`src/rtl/arb_req_holder.sv`:
```
// arb_req_holder: converts one-cycle client request pulses into level requests
// for a downstream round-robin arbiter. Each client has a saturating pending
// counter. Its request stays high until grants have drained every accepted pulse.
// Optional starvation watchdog: define ARB_REQ_HOLDER_WATCHDOG_EN to compile it in.
// Without the macro, starve is tied low.
module arb_req_holder #(
  parameter int CLIENTS  = 32,
  parameter int PEND_W   = 2,
  parameter int MAX_WAIT = CLIENTS - 1
) (
  input  logic               clock,
  input  logic               reset,
  input  logic [CLIENTS-1:0] req_pulse,
  input  logic [CLIENTS-1:0] grant,
  output logic [CLIENTS-1:0] request,
  output logic               busy,
  output logic [CLIENTS-1:0] overflow,
  output logic               spurious_grant,
  output logic [CLIENTS-1:0] starve
);

  localparam logic [PEND_W-1:0]  PEND_MAX = '1;
  localparam logic [CLIENTS-1:0] ONE_HOT0 = {{(CLIENTS-1){1'b0}}, 1'b1};

  // Reject illegal configurations at elaboration time.
  if (CLIENTS < 2 || CLIENTS > 64 || PEND_W < 1 || MAX_WAIT < 1) begin : g_bad_params
    $error("arb_req_holder: illegal parameter combination");
  end

  logic [PEND_W-1:0]  pend      [CLIENTS];
  logic [PEND_W-1:0]  pend_next [CLIENTS];
  logic [CLIENTS-1:0] valid_grant;
  logic [CLIENTS-1:0] full;
  logic [CLIENTS-1:0] accept;
  logic [CLIENTS-1:0] overflow_set;
  logic               multi_grant;
  logic               spurious_set;

  // Decode the level request from the registered counters only, so no input reaches an output combinationally.
  always_comb begin
    request = '0;
    full    = '0;
    for (int i = 0; i < CLIENTS; i++) begin
      request[i] = (pend[i] != '0);
      full[i]    = (pend[i] == PEND_MAX);
    end
  end

  assign busy        = |request;
  assign valid_grant = grant & request;

  // A full counter still accepts a pulse when a valid grant frees a slot in the same cycle.
  assign accept       = req_pulse & ~(full & ~valid_grant);
  assign overflow_set = req_pulse & full & ~valid_grant;

  // A grant is spurious if it hits an idle client or if more than one grant bit is high.
  assign multi_grant  = ((grant & (grant - ONE_HOT0)) != '0);
  assign spurious_set = (|(grant & ~request)) | multi_grant;

  // Next pending count. Accept and grant together cancel. Neither can wrap,
  // because accept excludes full and valid_grant excludes empty.
  always_comb begin
    for (int i = 0; i < CLIENTS; i++) begin
      pend_next[i] = pend[i];
      if (accept[i] && !valid_grant[i]) begin
        pend_next[i] = pend[i] + 1'b1;
      end else if (valid_grant[i] && !accept[i]) begin
        pend_next[i] = pend[i] - 1'b1;
      end
    end
  end

  // Counter and sticky flag registers. Reset discards pending work and ignores that cycle's inputs.
  always_ff @(posedge clock) begin
    if (reset) begin
      for (int i = 0; i < CLIENTS; i++) begin
        pend[i] <= '0;
      end
      overflow       <= '0;
      spurious_grant <= 1'b0;
    end else begin
      for (int i = 0; i < CLIENTS; i++) begin
        pend[i] <= pend_next[i];
      end
      overflow       <= overflow | overflow_set;
      spurious_grant <= spurious_grant | spurious_set;
    end
  end

`ifdef ARB_REQ_HOLDER_WATCHDOG_EN
  localparam int                WAIT_W    = $clog2(MAX_WAIT + 1);
  localparam logic [WAIT_W-1:0] WAIT_MAX  = WAIT_W'(MAX_WAIT);
  localparam logic [WAIT_W-1:0] WAIT_LAST = WAIT_W'(MAX_WAIT - 1);

  logic [WAIT_W-1:0]  wait_cnt  [CLIENTS];
  logic [WAIT_W-1:0]  wait_next [CLIENTS];
  logic [CLIENTS-1:0] waiting;
  logic [CLIENTS-1:0] starve_set;

  assign waiting = request & ~grant;

  // Count consecutive unserved cycles per client. A waiting cycle that brings the count to MAX_WAIT flags starvation.
  always_comb begin
    starve_set = '0;
    for (int i = 0; i < CLIENTS; i++) begin
      wait_next[i] = '0;
      if (waiting[i]) begin
        wait_next[i]  = (wait_cnt[i] == WAIT_MAX) ? WAIT_MAX : wait_cnt[i] + 1'b1;
        starve_set[i] = (wait_cnt[i] >= WAIT_LAST);
      end
    end
  end

  // Wait counters and sticky starvation flags.
  always_ff @(posedge clock) begin
    if (reset) begin
      for (int i = 0; i < CLIENTS; i++) begin
        wait_cnt[i] <= '0;
      end
      starve <= '0;
    end else begin
      for (int i = 0; i < CLIENTS; i++) begin
        wait_cnt[i] <= wait_next[i];
      end
      starve <= starve | starve_set;
    end
  end
`else
  assign starve = '0;
`endif

endmodule

```
`config.mk`:
```
export PLATFORM = ihp-sg13g2
export DESIGN_NAME = arb_req_holder
export DESIGN_NICKNAME = d
export VERILOG_FILES = /design/src/rtl/arb_req_holder.sv
export SDC_FILE = /design/constraint.sdc
export NUM_CORES = 1
export LEC_CHECK = 0
export BUFFER_PORTS_ARGS = -buffer_cell sg13g2_buf_2
export CORE_ASPECT_RATIO = 0.5
export CORE_MARGIN = 20
export CORE_UTILIZATION = 50
export CTS_BUF_LIST = sg13g2_buf_2 sg13g2_buf_4 sg13g2_buf_8
export DETAILED_ROUTE_END_ITERATION = 8
export PLACE_DENSITY = 0.71
export REMOVE_ABC_BUFFERS = 1
export SLEW_MARGIN = 20
export SYNTH_ARGS = -nofsm -noshare
export SYNTH_HDL_FRONTEND = slang
export SYNTH_SLANG_ARGS = --single-unit
```
`constraint.sdc`:
```
create_clock -name clock -period 2 [get_ports clock]
set_input_delay 0.1 -clock clock [delete_from_list [all_inputs] [get_ports clock]]
set_output_delay 0.1 -clock clock [all_outputs]
set_load 0.005 [all_outputs]
```
`ihp-sg13g2_excerpts/config.mk`:
```
# From ihp-sg13g2/config.mk (excerpt)
# The design's config.mk overrides what is set with ?=.
export DONT_USE_CELLS += \
sg13g2_lgcp_1 \
sg13g2_sighold \
sg13g2_slgcp_1 \
sg13g2_dfrbp_2
export IO_PLACER_V ?= Metal2
export IO_PLACER_H ?= Metal3
export MIN_ROUTING_LAYER    ?= Metal2
export MAX_ROUTING_LAYER    ?= Metal5
```
`ihp-sg13g2_excerpts/tech.lef`:
```
# From ihp-sg13g2/lef/sg13g2_tech.lef (excerpt)
LAYER Metal2
  TYPE ROUTING ;
  DIRECTION VERTICAL ;
  PITCH 0.48 ;
  WIDTH 0.20 ;
END Metal2
LAYER Metal3
  TYPE ROUTING ;
  DIRECTION HORIZONTAL ;
  PITCH 0.42 ;
  WIDTH 0.20 ;
END Metal3
LAYER Metal4
  TYPE ROUTING ;
  DIRECTION VERTICAL ;
  PITCH 0.48 ;
  WIDTH 0.20 ;
END Metal4
LAYER Metal5
  TYPE ROUTING ;
  DIRECTION HORIZONTAL ;
  PITCH 0.42 ;
  WIDTH 0.20 ;
END Metal5
# From ihp-sg13g2/lef/sg13g2_stdcell.lef (excerpt)
SITE CoreSite
  CLASS CORE ;
  SIZE 0.48 BY 3.78 ;
END CoreSite
```
`ihp-sg13g2_excerpts/setRC.tcl`:
```
# From ihp-sg13g2/setRC.tcl (excerpt)
# kohm/um and pF/um, for estimates until the routed wires are extracted.
set_layer_rc -layer Metal2 -resistance 2.53519E-03 -capacitance 1.69121E-04
set_layer_rc -layer Metal3 -resistance 1.54329E-03 -capacitance 1.82832E-04
set_layer_rc -layer Metal4 -resistance 6.31424E-04 -capacitance 1.66454E-04
set_layer_rc -layer Metal5 -resistance 6.84051E-04 -capacitance 8.57431E-05
set_wire_rc -signal -resistance 2.07259E-03 -capacitance 1.73072E-04
set_wire_rc -clock -resistance 2.48603E-03 -capacitance 1.44812E-04
```
`ihp-sg13g2_excerpts/cells.lib`:
```
/* An excerpt, not the whole library; the values are those that the flow read. It holds, for a
   selection of cell families, the type with the most total area after synthesis (run 1). Some cells
   of the worst setup path after layout (run 1) are included. Some of that path's arcs have their
   delay table, with only the index points near the path's slews and loads. The other tables are
   samples, cut to their first index points. Everything else is left out. */
/* ihp-sg13g2/lib/sg13g2_stdcell_typ_1p20V_25C.lib */
library (sg13g2_stdcell_typ_1p20V_25C) {
  delay_model : table_lookup;
  capacitive_load_unit (1,pf);
  leakage_power_unit : "1pW";
  time_unit : "1ns";
  voltage_unit : "1V";
  nom_temperature : 25;
  nom_voltage : 1.2;
  operating_conditions (sg13g2_stdcell_typ_1p20V_25C) {
    process : 1;
    temperature : 25;
    voltage : 1.2;
  }
  power_lut_template (POWER_7x7ds1) {
    variable_1 : input_transition_time;
    variable_2 : total_output_net_capacitance;
  }
  lu_table_template (TIMING_DELAY_7x7ds1) {
    variable_1 : input_net_transition;
    variable_2 : total_output_net_capacitance;
  }
  power_lut_template (passive_POWER_7x1ds1) {
    variable_1 : input_transition_time;
  }
  cell (sg13g2_a21oi_1) {
    area : 9.072;
    cell_leakage_power : 114.477;
    pin (Y) {
      direction : "output";
      function : "!((A1*A2)+B1)";
      internal_power () {
        related_pin : "B1";
        rise_power (POWER_7x7ds1) {
          index_1 ("0.0186, 0.0966, 0.174");
          index_2 ("0.001, 0.0234");
          values ( \
            "0.00220478, 0.00264468", \
            "0.00214634, 0.00240001", \
            "0.00229774, 0.00232475" \
          );
        }
      }
    }
    pin (A1) {
      direction : "input";
      capacitance : 0.00301392;
      rise_capacitance : 0.00298592;
      fall_capacitance : 0.00304192;
    }
    pin (A2) {
      direction : "input";
      capacitance : 0.00304949;
      rise_capacitance : 0.00309582;
      fall_capacitance : 0.00300316;
    }
    pin (B1) {
      direction : "input";
      capacitance : 0.00287829;
      rise_capacitance : 0.0029488;
      fall_capacitance : 0.00280779;
    }
  }
  cell (sg13g2_buf_1) {
    area : 7.2576;
    cell_leakage_power : 110.317;
    pin (X) {
      direction : "output";
      function : "A";
    }
    pin (A) {
      direction : "input";
      capacitance : 0.00226339;
      rise_capacitance : 0.00229273;
      fall_capacitance : 0.00223405;
    }
  }
  cell (sg13g2_buf_2) {
    area : 9.072;
    pin (X) {
      direction : "output";
      function : "A";
      timing () {
        related_pin : "A";
        timing_sense : positive_unate;
        timing_type : combinational;
        cell_fall (TIMING_DELAY_7x7ds1) {
          index_1 ("0.0186, 0.0966, 0.174");
          index_2 ("0.001, 0.0468");
          values ( \
            "0.0610477, 0.122568", \
            "0.0973287, 0.160149", \
            "0.121182, 0.185907" \
          );
        }
      }
    }
    pin (A) {
      direction : "input";
      capacitance : 0.00261926;
      rise_capacitance : 0.002663;
      fall_capacitance : 0.00257552;
    }
  }
  cell (sg13g2_dfrbpq_1) {
    area : 48.9888;
    cell_leakage_power : 510.516;
    pin (Q) {
      direction : "output";
      function : "IQ";
      timing () {
        related_pin : "CLK";
        timing_sense : non_unate;
        timing_type : rising_edge;
        cell_fall (TIMING_DELAY_7x7ds1) {
          index_1 ("0.0186, 0.0966, 0.174");
          index_2 ("0.001, 0.0234, 0.039, 0.0648");
          values ( \
            "0.154285, 0.209118, 0.243731, 0.300859", \
            "0.191894, 0.246853, 0.281603, 0.338701", \
            "0.217177, 0.272107, 0.306819, 0.363899" \
          );
        }
      }
    }
    pin (CLK) {
      direction : "input";
      capacitance : 0.00276968;
      rise_capacitance : 0.00296935;
      fall_capacitance : 0.00253673;
      internal_power () {
        rise_power (passive_POWER_7x1ds1) {
          index_1 ("0.0186, 0.0966, 0.174");
          values ( \
            "0.0110468, 0.0106605, 0.0106869" \
          );
        }
      }
    }
    pin (D) {
      direction : "input";
      capacitance : 0.00141962;
      rise_capacitance : 0.00140953;
      fall_capacitance : 0.00142972;
    }
    pin (RESET_B) {
      direction : "input";
      capacitance : 0.00508666;
      rise_capacitance : 0.00509659;
      fall_capacitance : 0.00507838;
    }
    ff (IQ,IQN) {
      clear : "RESET_B'";
      clocked_on : "CLK";
      next_state : "D";
    }
  }
  cell (sg13g2_inv_1) {
    area : 5.4432;
    pin (Y) {
      direction : "output";
      function : "!(A)";
      timing () {
        related_pin : "A";
        timing_sense : negative_unate;
        timing_type : combinational;
        cell_fall (TIMING_DELAY_7x7ds1) {
          index_1 ("0.0966, 0.174");
          index_2 ("0.001, 0.0234");
          values ( \
            "0.0396842, 0.11785", \
            "0.0504068, 0.151895" \
          );
        }
      }
    }
    pin (A) {
      direction : "input";
      capacitance : 0.00286745;
      rise_capacitance : 0.0029192;
      fall_capacitance : 0.00281571;
    }
  }
  cell (sg13g2_nand3_1) {
    area : 9.072;
    cell_leakage_power : 87.1848;
    pin (Y) {
      direction : "output";
      function : "!(A*B*C)";
    }
    pin (A) {
      direction : "input";
      capacitance : 0.00287977;
      rise_capacitance : 0.00291574;
      fall_capacitance : 0.0028438;
    }
    pin (B) {
      direction : "input";
      capacitance : 0.00300949;
      rise_capacitance : 0.00311491;
      fall_capacitance : 0.00290407;
    }
    pin (C) {
      direction : "input";
      capacitance : 0.00297917;
      rise_capacitance : 0.00310025;
      fall_capacitance : 0.00285809;
    }
  }
  cell (sg13g2_nand4_1) {
    area : 10.8864;
    pin (Y) {
      direction : "output";
      function : "!(A*B*C*D)";
      timing () {
        related_pin : "D";
        timing_sense : negative_unate;
        timing_type : combinational;
        cell_fall (TIMING_DELAY_7x7ds1) {
          index_1 ("0.0186, 0.0966");
          index_2 ("0.001, 0.0234, 0.039");
          values ( \
            "0.0829563, 0.26089, 0.383439", \
            "0.108794, 0.289985, 0.412895" \
          );
        }
      }
    }
    pin (A) {
      direction : "input";
      capacitance : 0.00287103;
      rise_capacitance : 0.00290247;
      fall_capacitance : 0.00283958;
    }
    pin (B) {
      direction : "input";
      capacitance : 0.00301034;
      rise_capacitance : 0.00310698;
      fall_capacitance : 0.00291369;
    }
    pin (C) {
      direction : "input";
      capacitance : 0.00302907;
      rise_capacitance : 0.00313842;
      fall_capacitance : 0.00291972;
    }
    pin (D) {
      direction : "input";
      capacitance : 0.00299934;
      rise_capacitance : 0.00312127;
      fall_capacitance : 0.00287742;
    }
  }
  cell (sg13g2_nor2_1) {
    area : 7.2576;
    cell_leakage_power : 82.9235;
    pin (Y) {
      direction : "output";
      function : "!(A+B)";
      timing () {
        related_pin : "B";
        timing_sense : negative_unate;
        timing_type : combinational;
        cell_rise (TIMING_DELAY_7x7ds1) {
          index_1 ("0.0186, 0.0966");
          index_2 ("0.001, 0.0234");
          values ( \
            "0.0354437, 0.167884", \
            "0.0583183, 0.203188" \
          );
        }
      }
    }
    pin (A) {
      direction : "input";
      capacitance : 0.00304068;
      rise_capacitance : 0.00301218;
      fall_capacitance : 0.00306918;
    }
    pin (B) {
      direction : "input";
      capacitance : 0.00291906;
      rise_capacitance : 0.00299277;
      fall_capacitance : 0.00284534;
    }
  }
}
```
The excerpt's cells in the synthesized netlist (run 1)

Instances and area:

| cell                          | count | total area (µm²) |
|---|---|---|
| dfrbpq_1                      | 97    | 4751.9 |
| a21oi_1                       | 122   | 1106.8 |
| nor2_1                        | 95    | 689.5 |
| nand3_1                       | 69    | 626.0 |
| buf_1                         | 72    | 522.5 |
| inv_1                         | 64    | 348.4 |
| nand4_1                       | 9     | 98.0 |
| buf_2                         | 1     | 9.1 |
| types not in the excerpt (23) | 313   | 3156.5 |
| all cells                     | 842   | 11308.6 |

Worst setup path after layout (run 1), arc by arc

Extracted parasitics: loads include the wires, and delays are computed at the effective capacitance, not at the whole load.

Path kind: register -> output
Clock arrival at the launching flip-flop: 0.2344 ns

Arc by arc:

| cell     | timing arc | transitions  | input wire delay (ns) | input transition (ns) | fanout | load capacitance (pF) | arc delay (ns) |
|---|---|---|---|---|---|---|---|
| dfrbpq_1 | CLK to Q   | rise to fall | 0.0000                | 0.0329                | 7      | 0.0259                | 0.2215 |
| nor2_1   | B to Y     | fall to rise | 0.0001                | 0.0852                | 2      | 0.0151                | 0.1450 |
| inv_1    | A to Y     | rise to fall | 0.0002                | 0.1450                | 2      | 0.0078                | 0.0743 |
| nor2_1   | A to Y     | fall to rise | 0.0001                | 0.0515                | 1      | 0.0147                | 0.1336 |
| nand4_1  | C to Y     | rise to fall | 0.0004                | 0.1391                | 1      | 0.0087                | 0.1789 |
| nor2_1   | A to Y     | fall to rise | 0.0001                | 0.1334                | 1      | 0.0076                | 0.1146 |
| nand4_1  | D to Y     | rise to fall | 0.0002                | 0.0885                | 1      | 0.0068                | 0.1531 |
| buf_2    | A to X     | fall to fall | 0.0001                | 0.1346                | 1      | 0.0083                | 0.1191 |

Arrival: 1.3758 ns
Data required time: 1.9000 ns
Path slack: 0.5242 ns

==> impl_metrics.toml, run 1 <==
[clock_network]
cts_buffers = 17
clockRootBuffer = "buf_8"
clock_sinks = 97
hold_buffers = 0
clockBufferDepth = 2
cts.clk_slew.worst_paths_ns = 0.03
clkLatencyLatePin_ns = 0.24
cts_tree = "built"
cts_setup_buffers = 0
h-tree-depth = 4
cts-resized-gates = 0

[place]
placed_area_um2 = 12700
globalplace.congestion = 0.532
dp_hpwl_um = 20500
io_buffers = 131
place_inst = 1030

[layout]
drive_gt1_frac = 0.149
fin_nets = 1115
synthToLayoutAreaGrowth_pct = 16.5
antenna_cells = 0
instances_no_fill = 1062
stdcell_area_um2 = 13200

[drt]
dr_wl_metal3_um = 10500
drt_iter0_markers = 324
drc = 0
wirelength_um = 24800
wl_metal4_um = 686
top_layer_used = "Metal4"
dr.pass1.iters = 5
routed_via_density = 5.53
vias = 5875
wl_per_cell_um = 23.3
wl_metal2_um = 13600
ant_nets = 0

[timing]
slew_headroom = 0.884
drv_fanout = 1
finalSetupViolCount = 0
fin_setup_tns_ns = 0
clock_skew_ns = 0.00351
grt_setup_unrepaired = "false"
worst_pin_slew_ns = 0.291
hold_viol = 0
whs_ns = 0.121
slew_violations = 0
finalCritPeriodShare = 0.738
min_period_ns = 1.48
fmax_mhz = 678

[critical_path]
crit_required_ns = 1.90
r2r_slack_ns = 0.65
cp-start-kind = "flip-flop"
crit_arrival_ns = 1.38
critical_path_class = "flip-flop to primary output"
worstSetupEndpointType = "primary output"
path_max_fanout = 7

[global_routing]
globalRouteTotalUtil = 0.0878
grt_pass1_wl_um = 37600
first_global_vias = 5732
antenna_found_initial = 0
grt_max_degree = 17
grt_overflow_total = 0

[synth]
ys_warn_count = 1
syn_area_per_cell_um2 = 13.4
seq_area_frac_synth = 0.420
synth_cell_type_count = 31
netlist_instances = 842
synth_top_area_cell = "dfrbpq_1"
synth-seq-cells = 97
syn_area_um2 = 11300
synthTopCellsByArea = "dfrbpq_1 (42%), a21oi_1 (9.8%), nor2_1 (6.1%), nand3_1 (5.5%), nand2b_1 (5.2%)"
synth_top_area_share = 0.420

[die]
dieArea_um2 = 37000
die_y_um = 146
dieWidth_um = 253
start_util = 0.522
fp-row-count = 27
tap_cells = 0
io_pins = 164
core_area_um2 = 21700

[power]
power_mw = 4.53
leakage_nw = 582
p_per_area_nw_per_um2 = 343
vdd_drop_max_uv = 5850

[outcome]
violations = "fanout limit"
status = "finished, violations left"

[job]
max_cap_viol_count = 0

[hold_path]
hp-class = "input pin to flip-flop"
## final timing paths
| check | startpoint | endpoint | depth (start not counted) |
|---|---|---|---|
| hold / removal | req_pulse[6] | pend[0][12] | 4 |
| setup / recovery | pend[0][2] | busy | 7 |
| hold reg to reg | overflow[26] | overflow[26] | 2 |
| setup reg to reg | pend[1][14] | spurious_grant | 7 |
## critical path, cell delays in order (launching register included)
cell,delay [ns]
dfrbpq_1,0.22
nor2_1,0.15
inv_1,0.07
nor2_1,0.13
nand4_1,0.18
nor2_1,0.11
nand4_1,0.15
buf_2,0.12
## metal layers
| layer | up-vias | global-route usage |
|---|---|---|
| Metal1 | 3146 | - |
| Metal2 | 2599 | 0.224 |
| Metal3 | 130 | 0.138 |
| Metal4 | 0 | 0 |
| Metal5 | - | 0 |
## through the flow
| stage | worst slack (ns) | util |
|---|---|---|
| finish | 0.524 | 0.608 |
| global route | 0.361 | 0.608 |
| CTS | 0.483 | 0.608 |
| detailed placement | 0.425 | 0.586 |
| global placement | 0.456 | 0.586 |
| floorplan | 0.566 | - |
## cells by family (layout without fill, tap and decap cells)
group,count (synthesis),in the layout,share of synthesized area
AND/OR/NAND/NOR,384,384,0.295
other,2,129,0.00128
buffers and inverters,152,245,0.107
flip-flops,97,97,0.420
AO/OA/AOI/OAI,191,191,0.157
XOR/XNOR,16,16,0.0205
## Yosys cell counts
master      n
a21o_1      2
a21oi_1   122
a221oi_1    1
a22oi_1    15
and2_1      1
and4_1      1
buf_1      72
buf_2       1
buf_4       3
buf_8      12
dfrbpq_1   97
inv_1      64
nand2_1    52
nand2b_1   65
nand3_1    69
nand4_1     9
nor2_1     95
nor2b_1    33
nor2b_2     1
nor3_1     28
nor4_1     13
nor4_2      1
o21ai_1    51
or2_1       6
or2_2       1
or3_2       6
or4_1       2
or4_2       1
tiehi       1
tielo       1
xnor2_1    16
## layout make-up
class | count | area [um^2]
Multi-Input combinational cell | 591 | 5340
Tie cell | 129 | 936
Inverter | 64 | 348
Sequential cell | 97 | 4750
Timing Repair Buffer | 149 | 1320
Clock buffer | 17 | 401
Clock inverter | 15 | 81.6
Fill cell | 1191 | 8480
## placed cells by master (no fill, tap or decap)
cell      instances
nor2_1           95
buf_8            17
buf_1            18
a21o_1            2
nor4_2            1
dfrbpq_1         97
inv_1            79
nand2_1          52
nand4_1           9
or2_2             1
nand3_1          69
buf_2           131
nor4_1           13
or4_2             1
xnor2_1          16
nor3_1           28
tielo            32
a21oi_1         122
a221oi_1          1
or4_1             2
or2_1             6
nor2b_1          33
and2_1            1
and4_1            1
nand2b_1         65
a22oi_1          15
o21ai_1          51
tiehi            97
nor2b_2           1
or3_2             6
## report_power, final
| group | internal (mW) | total (mW) | switching [mW] |
|---|---|---|---|
| Sequential | 2.73 | 2.81 | 0.0770 |
| Clock | 0.643 | 1.17 | 0.524 |
| Combinational | 0.220 | 0.547 | 0.327 |
## registers in the layout (all words and copies together), names as in the netlist
register	cells
overflow	32
spurious_grant	1
pend	64
No activity file was read; power rests on OpenSTA's default activity.
==> run 2, diff against run 1 <==
==> constraint.sdc (replaced) <==
create_clock -name clock -period 1.4 [get_ports clock]
set_input_delay 0.07 -clock clock [delete_from_list [all_inputs] [get_ports clock]]
set_output_delay 0.07 -clock clock [all_outputs]
set_load 0.005 [all_outputs]
==> run 2 against run 1 <==
Effect of this change:
- the flow still finishes with violations (fanout limit)
- routed wire length increased by 4.7%
- sequential power rose by 42%
- clock-buffer cell count unchanged
- register-to-register slack lost 0.53 ns
- non-clock buffer count is 52 higher
- sequential cell count did not move
- sequential share of layout area decreased by 1.1 points
- critical path depth is the same
- critical path type unchanged
- largest cell class unchanged
==> impl_metrics.toml, run 2 (synthesis results as in run 1) <==
[die]
tap_cells = 0
start_util = 0.522
dieArea_um2 = 37000
dieWidth_um = 253
core_area_um2 = 21700
fp-row-count = 27
io_pins = 164
die_y_um = 146

[place]
io_buffers = 131
globalplace.congestion = 0.532
place_inst = 1082
dp_hpwl_um = 21600

[clock_network]
clockBufferDepth = 2
cts_tree = "built"
h-tree-depth = 4
clockRootBuffer = "buf_8"
cts.clk_slew.worst_paths_ns = 0.04
cts_buffers = 17
clock_sinks = 97
clkLatencyLatePin_ns = 0.23

[global_routing]
first_global_vias = 5884
globalRouteTotalUtil = 0.0911
grt_overflow_total = 0
grt_pass1_wl_um = 39000
grt_max_degree = 17
antenna_found_initial = 0

[layout]
instances_no_fill = 1114
drive_gt1_frac = 0.157
fin_nets = 1167
final_cell_mix = "buf_2 (134), a21oi_1 (122), tiehi (97), dfrbpq_1 (93), nor2_1 (88)"
top_register = "pend"
largest_reg_flops = 64
layout_commonest_cell = "buf_2"
reg_top3 = "pend: 64 flops, overflow: 32 flops, spurious_grant: 1 flops"
synthToLayoutAreaGrowth_pct = 20.4
antenna_cells = 0

[critical_path]
path_common_cell = "nor2_2"
critical_path_class = "flip-flop to primary output"
r2r_slack_ns = 0.12
crit_required_ns = 1.33
worstSetupEndpointType = "primary output"
cp_cell_sequence = "nor2_2, inv_1, nor2_2, nand4_1, nor2_2, nand4_1, buf_2"
cp-start-kind = "flip-flop"
slowest_delay_ns = 0.18
crit_arrival_ns = 1.23
path_max_fanout = 2
slowest_stage = "dfrbpq_1"

[power]
leakage_nw = 550
p_sw_frac = 0.209
p_per_area_nw_per_um2 = 480
netSwitchingPower_mw = 1.36
seqPwrFrac = 0.611
p_int_mw = 5.17
p_clk_frac = 0.258
comb_power_share = 0.131
vdd_drop_max_uv = 9430

[hold_path]
hp-class = "input pin to flip-flop"

[timing]
fmax_mhz = 769
worst_pin_slew_ns = 0.253
slew_headroom = 0.899
slew_violations = 0
clock_skew_ns = 0.00477
min_period_ns = 1.30
hold_viol = 0
grt_setup_unrepaired = "false"
fin_setup_tns_ns = 0
finalSetupViolCount = 0
finalCritPeriodShare = 0.929
drv_fanout = 1

[drt]
dr.pass1.iters = 4
wl_per_cell_um = 23.3
routed_via_density = 5.34
dr_wl_metal3_um = 10600
ant_nets = 0
wl_metal4_um = 498
wl_metal2_um = 14800
vias = 5954
drt_iter0_markers = 385
wirelength_um = 25900
drc = 0

[outcome]
status = "finished, violations left"
violations = "fanout limit"

[job]
max_cap_viol_count = 0
==> run 2: power groups by stage <==
| stage | clock [mW] | sequential [mW] | combinational, mW |
|---|---|---|---|
| after floorplan | 0 | 4.02 | 0.407 |
| after global placement | 0 | 4.02 | 0.821 |
| after detailed placement | 0 | 4.02 | 0.837 |
| after CTS | 1.73 | 3.98 | 0.841 |
| after global routing | 1.83 | 4.00 | 0.955 |
| final | 1.68 | 3.99 | 0.856 |
==> run 2: repair_timing <==
action                                  in CTS  in global routing
setup buffers                                0                  0
endpoints found under the setup margin       1                  2
hold buffers                                 0                  0
gates resized for setup                      1                 12
pin swaps                                    0                  5
==> run 2: through the flow <==
stage	power [mW]	util	hold WS [ns]	area [um^2]	setup WS [ns]
6_report	6.53	0.629	0.0292	13600	0.0996
5_1_grt	6.78	0.629	0.0236	13600	0.00141
4_1_cts	6.56	0.627	0.0198	13600	0.0219
3_5_place_dp	4.86	0.604	0.282	13100	-0.0816
3_3_place_gp	4.84	0.604	0.278	13100	-0.0392
2_1_floorplan	4.43	-	0.123	11400	-0.00449
==> run 2: area by class of cell <==
type	instances	area, um^2
Timing Repair Buffer	201	1710
Sequential cell	97	4760
Inverter	64	348
Clock inverter	15	81.6
Fill cell	1221	8030
Clock buffer	17	401
Multi-Input combinational cell	591	5380
Tie cell	129	936
==> run 2: worst max-delay path, delay by kind of cell (launching register included) <==
family | cells | cell delay, ns
buffers and inverters | 2 | 0.19
flip-flops | 1 | 0.18
AND/OR/NAND/NOR | 5 | 0.62
==> run 2: layer usage <==
layer	part of all wire	vias to the layer above	global-route usage
Metal5	0.0015	-	0
Metal4	0.019	3	0
Metal3	0.41	110	0.138
Metal2	0.57	2588	0.238
Metal1	-	3253	-
==> run 2: worst paths after layout <==
| check | end | from | cells past startpoint |
|---|---|---|---|
| worst min register to register | overflow[22] | overflow[22] | 2 |
| worst max-delay path | busy | pend[0][3] | 7 |
| worst min-delay path | overflow[1] | reset | 2 |
| worst max register to register | spurious_grant | pend[1][20] | 7 |
==> run 3, diff against run 2 <==
--- a/config.mk
+++ b/config.mk
@@ -11,8 +11,7 @@
 export CORE_UTILIZATION = 50
 export CTS_BUF_LIST = sg13g2_buf_2 sg13g2_buf_4 sg13g2_buf_8
 export DETAILED_ROUTE_END_ITERATION = 8
-export PLACE_DENSITY = 0.71
-export REMOVE_ABC_BUFFERS = 1
+export PLACE_DENSITY = 0.74
 export SLEW_MARGIN = 20
 export SYNTH_ARGS = -nofsm -noshare
 export SYNTH_HDL_FRONTEND = slang
==> constraint.sdc (replaced) <==
create_clock -name clock -period 1.05 [get_ports clock]
set_input_delay 0.0525 -clock clock [delete_from_list [all_inputs] [get_ports clock]]
set_output_delay 0.0525 -clock clock [all_outputs]
set_load 0.005 [all_outputs]
==> run 3 against run 2 <==
Effect of this change:
- the flow finishes with violations (fanout limit, setup timing)
- global-route usage is 0.41 points higher
- die area stayed put
- power is 37% higher
- sequential cell count stayed put
- via count is 9.6% higher
- sequential power is 32% higher
- critical endpoint unchanged
- design area is 8.6% higher
- routed wire length is 4.4% higher
- register-to-register slack worse by 0.29 ns
- hold slack better by 0.052 ns
- first-iteration DRC count is 1.3% lower
==> impl_metrics.toml, run 3 (synthesis results as in run 1) <==
[drt]
ant_nets = 0
wl_per_cell_um = 21.7
vias = 6523
wirelength_um = 27100
drc = 0
dr.pass1.iters = 4
routed_via_density = 5.24
drt_iter0_markers = 380

[critical_path]
cp-start-kind = "flip-flop"
slowest_delay_ns = 0.19
path_buf_inv = 3
crit_required_ns = 1.00
cp_cell_sequence = "nor2_2, buf_1, inv_2, nor2_2, nand4_1, nor2_2, nand4_1, buf_2"
crit_arrival_ns = 1.18
slowest_stage = "dfrbpq_1"
path_max_fanout = 2
cpLargestDelayFamily = "simple AND/OR/NAND/NOR gates"
path_common_cell = "nor2_2"
worstSetupEndpointType = "primary output"
critical_path_class = "flip-flop to primary output"
r2r_slack_ns = -0.17

[global_routing]
antenna_found_initial = 0
grt_max_degree = 17
globalRouteTotalUtil = 0.0952
first_global_vias = 6379
grt_pass1_wl_um = 41200
grt_overflow_total = 0

[place]
globalplace.congestion = 0.542
io_buffers = 131
placed_area_um2 = 14000
dp_hpwl_um = 22800

[layout]
drive_gt1_frac = 0.182
fill_cells = 1145
fin_nets = 1299
stdcell_area_um2 = 14800
ff_latch_area_um2 = 4770
reg_top3 = "pend: 64 flops, overflow: 32 flops, spurious_grant: 1 flops"
final_cell_mix = "buf_1 (180), buf_2 (147), a21oi_1 (122), tiehi (97), dfrbpq_1 (87)"
layout_commonest_cell = "buf_1"
multi_input_comb_area_um2 = 5500
synthToLayoutAreaGrowth_pct = 30.8
antenna_cells = 0
top_register = "pend"
fin_util = 0.683
largest_reg_flops = 64

[die]
tap_cells = 0
core_area_um2 = 21700
dieArea_um2 = 37000
fp-row-count = 27
die_y_um = 146
io_pins = 164
start_util = 0.522
dieWidth_um = 253

[timing]
fmax_mhz = 810
min_period_ns = 1.23
slew_violations = 0
finalCritPeriodShare = 1.18
whs_ns = 0.0808
slew_headroom = 0.920
clock_skew_ns = 0.00299
hold_viol = 0
finalSetupViolCount = 2
drv_fanout = 1
grt_setup_unrepaired = "true"
worst_pin_slew_ns = 0.200
setup_slack_ns = -0.185
fin_setup_tns_ns = -0.352

[power]
leakage_nw = 493
p_per_area_nw_per_um2 = 603
vdd_drop_max_uv = 36400

[outcome]
status = "finished, violations left"
violations = "fanout limit, setup timing"

[clock_network]
h-tree-depth = 4
clockBufferDepth = 2
clockRootBuffer = "buf_8"
cts_buffers = 17
clock_sinks = 97
clkLatencyLatePin_ns = 0.23
cts_tree = "built"
cts.clk_slew.worst_paths_ns = 0.03

[hold_path]
hp-class = "input pin to flip-flop"

[job]
max_cap_viol_count = 0
run 3: cell count changes in the layout (fill, tap and decap cells not counted), moves of 5 or more:
cell	before	now
buf_1	66	180
buf_2	134	147
dfrbpq_1	93	87
dfrbpq_2	4	10
inv_1	79	74
inv_2	0	5
nor2_1	88	70
nor2_2	7	25
run 3: cell type report:
| cell class | count | share of cell area |
|---|---|---|
| Tie cell | 129 | 0.0633 |
| Timing Repair Buffer | 333 | 0.186 |
| Inverter | 64 | 0.0242 |
| Multi-Input combinational cell | 591 | 0.372 |
| Clock buffer | 17 | 0.0271 |
| Clock inverter | 15 | 0.00552 |
| Sequential cell | 97 | 0.322 |
run 3: stage by stage:
step	cells	setup WS, ns	power (mW)
final	1246	-0.185	8.92
after global routing	1246	-0.285	9.27
after CTS	1241	-0.174	8.93
after detailed placement	1192	-0.394	6.63
after global placement	1192	-0.343	6.58
after floorplan	969	-0.320	6.07
run 3: layer usage:
metal   up-vias  routed length, um  GRT usage
Metal1     3529                  -          -
Metal2     2815              15200      0.247
Metal3      179              10900      0.143
Metal4        0                955    0.00358
Metal5        -                  0          0
run 3: path summary, 6_finish.rpt:
check / startpoint / end / depth (start not counted)
setup / recovery: pend[0][3] / busy / 8
hold / removal: req_pulse[10] / pend[0][20] / 4
setup reg to reg: pend[0][3] / spurious_grant / 9
hold reg to reg: overflow[14] / overflow[14] / 2
run 3: power breakdown:
part / switching [mW] / total [mW] / internal [mW]
Combinational: 0.809 / 1.41 / 0.600
Clock: 1.02 / 2.24 / 1.22
Sequential: 0.0570 / 5.27 / 5.21
run 3: what timing repair did:
action	in CTS	in global routing
pin swaps	30	9
hold buffers	0	0
gates resized for setup	39	8
setup endpoints to repair	2	2
setup buffers	17	5
run 3: worst reg2reg max path: stages, from the launching register on:
cell and delay [ns]:
dfrbpq_1 0.19, nor2_2 0.04, buf_1 0.06, buf_2 0.08, a22oi_1 0.09, nand4_1 0.14
nor4_2 0.16, nand3_1 0.14, nor4_2 0.11, a21oi_1 0.07
